<file path="src/rtl/reset_seq_pkg.sv">
// Shared types and defaults for the reset sequencer: FSM state encoding,
// parameter defaults and counter width.
package reset_seq_pkg;

  typedef enum logic [2:0] {
    RESET,
    RELEASE,
    RUN,
    DONE,
    TO,
    STALL
  } state_e;

  localparam int unsigned DEF_SYNC_STAGES = 2;
  localparam int unsigned DEF_NUM_DOMAINS = 3;
  localparam int unsigned DEF_STAGE_GAP   = 4;
  localparam int unsigned DEF_TIMEOUT     = 100000;
  localparam int unsigned DEF_HB_LIMIT    = 1000;

  localparam int unsigned CNT_W = 32;

  // Index width that stays legal when only one domain exists.
  function automatic int unsigned idx_width(input int unsigned n);
    return (n > 1) ? int'($clog2(n)) : 1;
  endfunction

endpackage

</file>
<file path="src/rtl/reset_sync.sv">
// Reset synchronizer: asserts asynchronously, deasserts after SYNC_STAGES
// clock edges so downstream logic sees a clean release.
module reset_sync
  import reset_seq_pkg::*;
#(
  parameter int unsigned SYNC_STAGES = DEF_SYNC_STAGES
) (
  input  logic clk,
  input  logic rst_n,
  output logic o_rst_sync_n
);

  logic [SYNC_STAGES-1:0] r_sync;

  always_ff @(posedge clk or negedge rst_n) begin
    if (!rst_n) begin
      r_sync <= '0;
    end else begin
      r_sync <= {r_sync[SYNC_STAGES-2:0], 1'b1};
    end
  end

  assign o_rst_sync_n = r_sync[SYNC_STAGES-1];

endmodule

</file>
<file path="src/rtl/reset_sequencer.sv">
// Staggered per-domain reset release followed by run monitoring that latches
// a single halt / timeout / heartbeat-stall verdict.
module reset_sequencer
  import reset_seq_pkg::*;
#(
  parameter int unsigned SYNC_STAGES = DEF_SYNC_STAGES,
  parameter int unsigned NUM_DOMAINS = DEF_NUM_DOMAINS,
  parameter int unsigned STAGE_GAP   = DEF_STAGE_GAP,
  parameter int unsigned TIMEOUT     = DEF_TIMEOUT,
  parameter int unsigned HB_LIMIT    = DEF_HB_LIMIT
) (
  input  logic                   clk,
  input  logic                   rst_n,
  input  logic                   heartbeat_i,
  input  logic                   halt_i,
  output logic [NUM_DOMAINS-1:0] dom_rst_n_o,
  output logic                   ready_o,
  output logic [CNT_W-1:0]       cycle_cnt_o,
  output logic                   done_o,
  output logic                   timeout_o,
  output logic                   stall_o
);

  localparam int unsigned        IDX_W    = idx_width(NUM_DOMAINS);
  localparam logic [IDX_W-1:0]   LAST_IDX = IDX_W'(NUM_DOMAINS - 1);
  localparam logic [CNT_W-1:0]   GAP_LAST = CNT_W'(STAGE_GAP - 1);
  localparam logic [CNT_W-1:0]   TO_LAST  = CNT_W'(TIMEOUT - 1);
  localparam logic [CNT_W-1:0]   HB_LAST  = CNT_W'(HB_LIMIT - 1);

  if (SYNC_STAGES < 2) begin : g_bad_sync
    $error("reset_sequencer: SYNC_STAGES must be >= 2");
  end
  if (NUM_DOMAINS < 1) begin : g_bad_dom
    $error("reset_sequencer: NUM_DOMAINS must be >= 1");
  end
  if (STAGE_GAP < 1) begin : g_bad_gap
    $error("reset_sequencer: STAGE_GAP must be >= 1");
  end

  state_e                 r_state;
  logic [NUM_DOMAINS-1:0] r_dom_rst_n;
  logic [IDX_W-1:0]       r_dom_idx;
  logic [CNT_W-1:0]       r_gap_cnt;
  logic [CNT_W-1:0]       r_hb_cnt;
  logic [CNT_W-1:0]       r_cycle_cnt;
  logic                   r_ready;
  logic                   r_done;
  logic                   r_timeout;
  logic                   r_stall;

  logic                   w_rst_sync_n;
  logic [NUM_DOMAINS-1:0] w_next_dom;

  reset_sync #(
    .SYNC_STAGES (SYNC_STAGES)
  ) u_reset_sync (
    .clk          (clk),
    .rst_n        (rst_n),
    .o_rst_sync_n (w_rst_sync_n)
  );

  // Domain mask with the next-in-order bit released; earlier bits stay set.
  always_comb begin
    w_next_dom = r_dom_rst_n;
    for (int k = 0; k < int'(NUM_DOMAINS); k++) begin
      if (k == int'(r_dom_idx) + 1) begin
        w_next_dom[k] = 1'b1;
      end
    end
  end

  always_ff @(posedge clk or negedge rst_n) begin
    if (!rst_n) begin
      r_state     <= RESET;
      r_dom_rst_n <= '0;
      r_dom_idx   <= '0;
      r_gap_cnt   <= '0;
      r_hb_cnt    <= '0;
      r_cycle_cnt <= '0;
      r_ready     <= 1'b0;
      r_done      <= 1'b0;
      r_timeout   <= 1'b0;
      r_stall     <= 1'b0;
    end else begin
      case (r_state)
        RESET: begin
          if (w_rst_sync_n) begin
            r_state        <= RELEASE;
            r_dom_rst_n[0] <= 1'b1;
            r_dom_idx      <= '0;
            r_gap_cnt      <= '0;
          end
        end

        RELEASE: begin
          if (r_dom_idx == LAST_IDX) begin
            r_state <= RUN;
            r_ready <= 1'b1;
          end else if (r_gap_cnt == GAP_LAST) begin
            r_gap_cnt   <= '0;
            r_dom_idx   <= r_dom_idx + IDX_W'(1);
            r_dom_rst_n <= w_next_dom;
          end else begin
            r_gap_cnt <= r_gap_cnt + CNT_W'(1);
          end
        end

        RUN: begin
          // Halt outranks timeout; a same-cycle heartbeat cancels a stall.
          if (halt_i) begin
            r_state <= DONE;
            r_done  <= 1'b1;
            r_ready <= 1'b0;
          end else if (r_cycle_cnt == TO_LAST) begin
            r_state   <= TO;
            r_timeout <= 1'b1;
            r_ready   <= 1'b0;
          end else if (!heartbeat_i && (r_hb_cnt == HB_LAST)) begin
            r_state <= STALL;
            r_stall <= 1'b1;
            r_ready <= 1'b0;
          end else begin
            if (r_cycle_cnt != '1) begin
              r_cycle_cnt <= r_cycle_cnt + CNT_W'(1);
            end
            if (heartbeat_i) begin
              r_hb_cnt <= '0;
            end else if (r_hb_cnt != '1) begin
              r_hb_cnt <= r_hb_cnt + CNT_W'(1);
            end
          end
        end

        default: begin
        end
      endcase
    end
  end

  assign dom_rst_n_o = r_dom_rst_n;
  assign ready_o     = r_ready;
  assign cycle_cnt_o = r_cycle_cnt;
  assign done_o      = r_done;
  assign timeout_o   = r_timeout;
  assign stall_o     = r_stall;

endmodule

</file>
<file path="config.mk">
export PLATFORM = ihp-sg13g2
export DESIGN_NAME = reset_sequencer
export DESIGN_NICKNAME = d
export VERILOG_FILES = /design/src/rtl/reset_seq_pkg.sv /design/src/rtl/reset_sync.sv /design/src/rtl/reset_sequencer.sv
export SDC_FILE = /design/constraint.sdc
export NUM_CORES = 1
export LEC_CHECK = 0
export BUFFER_PORTS_ARGS = -buffer_cell sg13g2_buf_4
export CAP_MARGIN = 20
export CORE_UTILIZATION = 25
export CTS_CLUSTER_DIAMETER = 150
export DETAILED_ROUTE_END_ITERATION = 7
export PLACE_DENSITY_LB_ADDON = 0.15
export SYNTH_ARGS = -nofsm -noshare
export SYNTH_HDL_FRONTEND = slang
export SYNTH_SLANG_ARGS = --single-unit
</file>
<file path="constraint.sdc">
create_clock -name clk -period 2.47 [get_ports clk]
set_input_delay 0.247 -clock clk [delete_from_list [all_inputs] [get_ports clk]]
set_output_delay 0.247 -clock clk [all_outputs]
set_load 0.005 [all_outputs]
</file>
==> flow_summary.ini, run 1 <==
[cts]
cts_tree = built
cts_hold_buf = 0
clkTransAtPathRegs_ns = 0.03
cts_num_sinks = 110
post_cts_resized = 0
clock-root-buffer = buf_8
clock_path_buffers = 2
h-tree-depth = 4
cts_inserted_buffers = 17
cts_setup_buffers = 0
clock_latency_ns = 0.30

[sta]
tightestPinTransition_ns = 0.552
finClkSkew_ns = 0.00641
hold_violations = 0
relSlewSlack = 0.780
period_share = 0.817
drv_fanout = 1
finalSetupTns_ns = 0
finalSetupViolCount = 0
holdWs_ns = 0.153
max_freq_mhz = 496
min_period_ns = 2.02
slew_viol_final = 0
rsz0062_at_grt = false

[routing]
wl_metal2_mm = 11.8
dr.pass1.iters = 4
routedWlPerCell_um = 31.4
wl_mm = 23.5
drtIter0Drc = 288
via_per_inst = 7.03
ant_nets = 0
metal3_length_mm = 11.2
drc = 0
via_count = 5262
dr_wl_metal4_um = 425

[power]
power_leakage_nw = 2030
seq_power_share = 0.606
internal_power_mw = 3.38
pwr-share-clk = 0.381
p_switching_uw = 569
power_mw = 3.95
switching_share = 0.144
p_comb_frac = 0.013
vdd_drop_max_v = 0.00795
pwr_density_cell_mw_per_mm2 = 319

[global_route]
antenna_found_initial = 0
grt_util_all_layers = 0.0522
overflow = 0
grt_pass1_wl_mm = 37.4
grt_max_degree = 17
grt_pass1_vias = 5463

[logic_synthesis]
yosysMostFrequentCell = dfrbpq_1
ys_seq_elements = 110
ys_types = 34
yosys_warnings = 1
synth_top_area_frac = 0.482
yosys-top-cells-count = 110 x dfrbpq_1, 99 x o21ai_1, 42 x nor2_1
synth_flop_cell = dfrbpq_1
synth_largest_area_cell = dfrbpq_1
ys_seq_area_frac = 0.482
syn-cell-area_mm2 = 0.0112
syn_avg_cell_area_um2 = 16.1
synth_cells = 693
syn_nets = 697
synth_area_leaders = dfrbpq_1 48%, o21ai_1 8.0%, nand4_1 3.8%

[place]
place.gp.congestion = 0.467
placed_cell_area_mm2 = 0.0116
port_buffers = 42
dp.final_hpwl_mm = 17.5

[worst_setup_path]
worst_setup_path_start_kind = flop
path_common_cell = buf_1
end_kind = flop
arrival_ns = 2.19
cp.depth = 9
critPathBufInv = 3
crit_chain = nand4_1 > buf_1 > or4_1 > nor4_2 > nand3b_1 > or3_1 > buf_1 > buf_1 > o21ai_1
cp_top_family = simple AND/OR/NAND/NOR gates
max_stage_delay_ns = 0.24
crit_type = reg2reg
cp_slowest_cell = dfrbpq_1
ff2ff_path_depth = 9
crit_required_ns = 2.64
worstPathMaxFanout = 8

[die]
die_area_mm2 = 0.0608
rows = 55
ioPinCount = 43
initial_core_util = 0.255
die_x_um = 247
nWellTaps = 0
core_mm2 = 0.0439
die_h_um = 247

[final_layout]
diodes = 0
utilization = 0.282
syn_to_final_growth_pct = 10.7
final_area_mm2 = 0.0124
layout.nets = 752
drive_gt1_frac = 0.0896

[job]
maxCapViolCount = 0

[status]
status = finished with violations
violations = fanout limit

[min_path]
hold_path.class = in2reg
min_path_cells = 2
-- power by group through the flow --
stage / Sequential [mW] / Combinational [mW] / Clock, mW
after floorplan: 2.42 / 0.0153 / 0
final: 2.39 / 0.0527 / 1.50
after global placement: 2.42 / 0.0538 / 0
after detailed placement: 2.42 / 0.0547 / 0
after CTS: 2.39 / 0.0549 / 1.54
after global routing: 2.39 / 0.0599 / 1.60
-- cell usage in the layout, fill, tap and decap left out, drive strengths merged, types with 12 or more instances in the layout --
cell type	synthesis	routed
buf	58	111
nand3	36	36
inv	16	18
and2	18	18
dfrbpq	110	110
xor2	18	18
nand2b	24	24
or2	14	14
a21oi	23	23
a21o	12	12
nor3	24	24
and4	19	19
and3	14	14
o21ai	99	99
nand4	39	39
nand2	40	40
nor4	35	35
nor2	42	42
xnor2	23	23
-- path summary, 6_finish.rpt --
path | from | to | slack, ns
min in group asynchronous | rst_n | r_dom_idx[1] | 0.17
hold reg to reg | u_reset_sync.r_sync[0] | u_reset_sync.r_sync[1] | 0.21
max in group asynchronous | rst_n | r_hb_cnt[28] | 1.57
hold / removal | heartbeat_i | r_hb_cnt[31] | 0.15
setup reg to reg | cycle_cnt_o[0] | r_hb_cnt[19] | 0.45
setup / recovery | cycle_cnt_o[0] | r_hb_cnt[19] | 0.45
-- per-stage QoR --
step | instances | setup slack, ns
3_3_place_gp | 729 | 0.439
5_1_grt | 748 | 0.221
2_1_floorplan | 693 | 0.969
3_5_place_dp | 729 | 0.455
6_report | 748 | 0.452
4_1_cts | 748 | 0.440
-- area by class of cell --
class	count	area [um^2]
Inverter	16	88.9
Timing Repair Buffer	94	989
Fill cell	2952	31500
Multi-Input combinational cell	508	5160
Clock inverter	2	10.9
Tie cell	1	7.26
Clock buffer	17	749
Sequential cell	110	5390
-- per-layer routing --
layer,track usage,vias to the layer above,share of wire
Metal1,-,2663,-
Metal2,0.126,2504,0.50
Metal3,0.0864,95,0.48
Metal4,0,0,0.018
Metal5,0,-,0
-- state kept, by name (all words and copies together) (netlist names) --
name / cells
done_o: 1
dom_rst_n_o: 3
r_gap_cnt: 32
stall_o: 1
cycle_cnt_o: 32
u_reset_sync.r_sync: 2
r_state: 3
r_hb_cnt: 32
r_dom_idx: 2
timeout_o: 1
ready_o: 1
-- logic make-up (layout without fill, tap and decap cells) --
family,count (synthesis),count (layout),share of synthesized area
xor gates and xnor gates,41,41,0.0532
AOI/OAI and AO/OA,138,138,0.116
buffers and inverters,74,129,0.0569
and+or+nand+nor,325,325,0.285
muxes,4,4,0.00649
DFF,110,110,0.482
other,1,1,0.000649
Note: power is estimated with default switching activity, not from simulation.
==> inputs of run 2 (changes only) <==
==> constraint.sdc (replaced) <==
create_clock -name clk -period 1.96 [get_ports clk]
set_input_delay 0.196 -clock clk [delete_from_list [all_inputs] [get_ports clk]]
set_output_delay 0.196 -clock clk [all_outputs]
set_load 0.005 [all_outputs]
==> run 2 against run 1 <==
Effect of this change:
- the flow still finishes with violations (fanout limit)
- sequential power increased by 26%
- fmax increased by 12%
- largest power group unchanged
- clock power increased by 26%
==> flow_summary.ini, run 2 (synthesized netlist as in run 1, its figures left out) <==
[die]
rows = 55
die_h_um = 247
die_x_um = 247
initial_core_util = 0.255
die_area_mm2 = 0.0608
ioPinCount = 43
nWellTaps = 0
core_mm2 = 0.0439

[sta]
finClkSkew_ns = 0.00775
max_freq_mhz = 555
relSlewSlack = 0.787
period_share = 0.919
finalSetupTns_ns = 0
hold_violations = 0
rsz0062_at_grt = false
slew_viol_final = 0
finalSetupViolCount = 0
drv_fanout = 1
holdWs_ns = 0.0991
min_period_ns = 1.80
setup_slack_ns = 0.159
tightestPinTransition_ns = 0.535

[worst_setup_path]
r2r-start = cycle_cnt_o[26]
cp-startpoint = cycle_cnt_o[26]
worst_setup_path_start_kind = flop
ff2ff_path_depth = 8
arrival_ns = 1.96
crit_type = reg2reg
worstPathMaxFanout = 7
end_kind = flop
crit_required_ns = 2.12

[routing]
via_per_inst = 6.89
wl_mm = 23.8
via_count = 5281
ant_nets = 0
dr.pass1.iters = 4
routedWlPerCell_um = 31.1
drtIter0Drc = 298
drc = 0

[global_route]
grt_busiest_layer = Metal2
overflow = 0
grt_max_degree = 17
grt_pass1_vias = 5426
gr-usage-metal3 = 0.0890
use_metal2 = 0.127
grt_pass1_wl_mm = 37.8
grtUsagemetal4 = 0.000429
grt_util_all_layers = 0.0533
antenna_found_initial = 0

[min_path]
hold_path.class = in2async

[cts]
clock_latency_ns = 0.31
cts_hold_buf = 0
cts_inserted_buffers = 17
cts_num_sinks = 110
cts_setup_buffers = 0
h-tree-depth = 4
post_cts_resized = 0
clock-root-buffer = buf_8
clock_path_buffers = 2
clkTransAtPathRegs_ns = 0.03
cts_tree = built

[power]
pwr-share-clk = 0.380
p_switching_uw = 706
seq_power_share = 0.607
vdd_drop_max_v = 0.00856
internal_power_mw = 4.26
p_comb_frac = 0.013
power_mw = 4.97
pwr_density_cell_mw_per_mm2 = 395
power_leakage_nw = 2010
switching_share = 0.142

[final_layout]
syn_to_final_growth_pct = 12.4
final_area_mm2 = 0.0126
diodes = 0
final_common_cell = dfrbpq_1
layout.nets = 770
utilization = 0.287
final_cell_mix = 110 x dfrbpq_1, 99 x o21ai_1, 63 x buf_1
drive_gt1_frac = 0.0953
nFillCells = 2962
stdcell_count = 766

[place]
dp.final_hpwl_mm = 18.0
port_buffers = 42
place_ws_ns = 0.186
place.gp.congestion = 0.464
placed_cell_area_mm2 = 0.0118
dpl.cell_count = 747

[status]
status = finished with violations
violations = fanout limit

[job]
maxCapViolCount = 0
-- run 2: final timing paths --
check,slack (ns),to
hold reg to reg,0.19,u_reset_sync.r_sync[1]
hold / removal,0.1,dom_rst_n_o[1]
setup / recovery,0.16,r_hb_cnt[8]
max in group asynchronous,1.23,r_hb_cnt[0]
min in group clk,0.12,done_o
setup reg to reg,0.16,r_hb_cnt[8]
-- run 2: per-layer routing --
metal	wire, um	share of wire
Metal2	12000	0.50
Metal3	11200	0.47
Metal4	519	0.022
Metal5	17	0.00071
-- run 2: critical path, stage by stage (launching register included) --
cell and delay [ns]:
dfrbpq_1 0.23, nor4_1 0.25, nand4_1 0.21, nor4_2 0.25
nand3b_1 0.17, buf_1 0.18, buf_1 0.20, o21ai_1 0.12
o21ai_1 0.06
-- run 2: layout make-up --
cell class / instances / area [um^2] / share of cell area
Sequential cell: 110 / 5390 / 0.428
Multi-Input combinational cell: 508 / 5160 / 0.410
Timing Repair Buffer: 112 / 1180 / 0.0937
Clock buffer: 17 / 749 / 0.0596
Inverter: 16 / 88.9 / 0.00707
Clock inverter: 2 / 10.9 / 0.000865
Tie cell: 1 / 7.26 / 0.000577
-- run 2: power by group through the flow --
stage	registers [mW]	logic (mW)	clock network [mW]
2_1_floorplan	3.05	0.0192	0
3_3_place_gp	3.04	0.0687	0
3_5_place_dp	3.04	0.0693	0
4_1_cts	3.01	0.0695	1.94
5_1_grt	3.01	0.0758	2.03
6_report	3.02	0.0670	1.89
==> inputs of run 3 (changes only) <==
--- a/config.mk
+++ b/config.mk
@@ -5,6 +5,7 @@
 export SDC_FILE = /design/constraint.sdc
 export NUM_CORES = 1
 export LEC_CHECK = 0
+export ABC_AREA = 1
 export BUFFER_PORTS_ARGS = -buffer_cell sg13g2_buf_4
 export CAP_MARGIN = 20
 export CORE_UTILIZATION = 25
==> run 3 against run 2 <==
Effect of this change:
- the run ends with fanout limit, setup timing unresolved
- clock skew is 0.010 ns higher
- sequential share of layout area is 6.4 points lower
- total power is 3.4% higher
- synthesized cell count is 0.43% higher
- sequential cell count stayed put
- first-iteration DRC count is 8.1% lower
- via count is 15% higher
- sequential power hardly changed
- setup slack worse by 0.84 ns
- register-to-register slack worse by 0.84 ns
- critical path type unchanged
==> flow_summary.ini, run 3 <==
[global_route]
antenna_found_initial = 0
grt_pass1_vias = 6294
grt_pass1_wl_mm = 38.9
grt_util_all_layers = 0.0572
grt_max_degree = 17
overflow = 0

[logic_synthesis]
syn_avg_cell_area_um2 = 15.0
synth_cells = 696
syn-cell-area_mm2 = 0.0105
ys_types = 27
ys_seq_elements = 110
synth_area_leaders = dfrbpq_1 51%, nand3_1 8.6%, nand2_1 6.7%
yosysMostFrequentCell = dfrbpq_1
synth_top_area_frac = 0.515
ys_seq_area_frac = 0.515
syn_nets = 700
synth_largest_area_cell = dfrbpq_1
yosys_warnings = 1
synth_flop_cell = dfrbpq_1
yosys-top-cells-count = 110 x dfrbpq_1, 99 x nand3_1, 96 x nand2_1

[final_layout]
drive_gt1_frac = 0.163
diodes = 0
final_common_cell = buf_1
layout.nets = 1104
final_cell_mix = 343 x buf_1, 104 x dfrbpq_1, 99 x nand3_1
seqCellArea_mm2 = 0.00540
multi_input_area_mm2 = 0.00454
nFillCells = 2659
utilization = 0.362
final_area_mm2 = 0.0148
syn_to_final_growth_pct = 41.5

[sta]
holdWs_ns = 0.123
max_freq_mhz = 378
slew_viol_final = 0
period_share = 1.35
tightestPinTransition_ns = 0.335
setup_slack_ns = -0.683
finalSetupTns_ns = -21.30
finClkSkew_ns = 0.0182
rsz0062_at_grt = true
drv_fanout = 1
relSlewSlack = 0.866
hold_violations = 0
finalSetupViolCount = 48
min_period_ns = 2.64

[routing]
ant_nets = 0
via_per_inst = 5.48
drc = 0
wl_mm = 24.1
drtIter0Drc = 274
dr.pass1.iters = 5
via_count = 6095
routedWlPerCell_um = 21.7

[die]
die_h_um = 240
initial_core_util = 0.256
ioPinCount = 43
die_area_mm2 = 0.0574
rows = 53
die_x_um = 240
core_mm2 = 0.0409
nWellTaps = 0

[worst_setup_path]
cp_top_family = buffers and inverters
max_stage_delay_ns = 0.19
arrival_ns = 2.82
crit_type = reg2reg
cp_slowest_cell = dfrbpq_2
path_common_cell = buf_1
end_kind = flop
crit_required_ns = 2.14
ff2ff_path_depth = 34
worstPathMaxFanout = 2
critPathBufInv = 30
cp.depth = 34
worst_setup_path_start_kind = flop

[power]
power_mw = 5.14
power_leakage_nw = 1710
switching_share = 0.149
vdd_drop_max_v = 0.00470
pwr-share-clk = 0.385
internal_power_mw = 4.37
p_comb_frac = 0.024
pwr_density_cell_mw_per_mm2 = 347
seq_power_share = 0.591
p_switching_uw = 765

[cts]
clkTransAtPathRegs_ns = 0.03
cts_inserted_buffers = 17
cts_hold_buf = 0
clock_latency_ns = 0.31
h-tree-depth = 4
clock-root-buffer = buf_8
cts_num_sinks = 110
clock_path_buffers = 2
cts_tree = built

[min_path]
hold_path.class = in2async

[job]
maxCapViolCount = 0

[place]
placed_cell_area_mm2 = 0.0125
place.gp.congestion = 0.515
dp.final_hpwl_mm = 16.8
port_buffers = 42

[status]
violations = fanout limit, setup timing
status = finished with violations
-- run 3: kinds of logic after synthesis --
kind of cell    count (synthesis)  share of synthesized area
simple gates                  387                      0.317
buf+inv                       113                     0.0749
flops                         110                      0.515
compound gates                 56                     0.0522
xor+xnor                       29                     0.0402
other cells                     1                   0.000693
-- run 3: worst paths after layout --
check,slack (ns),endpoint,start
max,-0.68,r_gap_cnt[3],r_gap_cnt[0]
min,0.12,r_hb_cnt[4],rst_n
max reg2reg,-0.68,r_gap_cnt[3],r_gap_cnt[0]
min reg2reg,0.19,u_reset_sync.r_sync[1],u_reset_sync.r_sync[0]
max in group asynchronous,1.27,r_hb_cnt[31],rst_n
min in group clk,0.18,done_o,halt_i
-- run 3: repair_timing --
| item | 4_1_cts | 5_1_grt |
|---|---|---|
| setup buffers | 140 | 65 |
| gates resized for setup | 39 | 60 |
| cloned | 0 | 0 |
| pin swaps | 25 | 39 |
| setup endpoints to repair | 55 | 75 |
-- run 3: area by class of cell --
type / count / area share
Clock buffer: 30 / 0.0570
Clock inverter: 2 / 0.000735
Inverter: 91 / 0.0348
Multi-Input combinational cell: 472 / 0.307
Sequential cell: 110 / 0.365
Tie cell: 1 / 0.000490
Timing Repair Buffer: 407 / 0.236
-- run 3: through the flow --
stage	setup slack [ns]	instances
detailed placement	-0.482	939
finish	-0.683	1113
global placement	-0.463	939
CTS	-0.481	1108
floorplan	-0.426	696
global route	-0.822	1113
-- run 3: worst register-to-register path: cells and delay by family, from the launching register on --
family / cells / stage delay, ns
and+or+nand+nor: 3 / 0.21
DFF: 1 / 0.19
buffers and inverters: 30 / 2.08
AOI/OAI and AO/OA: 1 / 0.07
-- run 3: power by group through the flow --
| stage | Sequential [mW] | Clock, mW | Combinational [mW] |
|---|---|---|---|
| 6_report | 3.03 | 1.98 | 0.123 |
| 4_1_cts | 3.03 | 2.04 | 0.124 |
| 5_1_grt | 3.03 | 2.12 | 0.141 |
| 3_5_place_dp | 3.06 | 0 | 0.122 |
| 3_3_place_gp | 3.06 | 0 | 0.119 |
| 2_1_floorplan | 3.07 | 0 | 0.0424 |
-- run 3: layer usage --
layer | vias up | routed length [um] | GRT usage
Metal1 | 3225 | - | -
Metal2 | 2731 | 13000 | 0.143
Metal3 | 139 | 10200 | 0.0883
Metal4 | 0 | 961 | 0.00358
Metal5 | - | 0 | 0
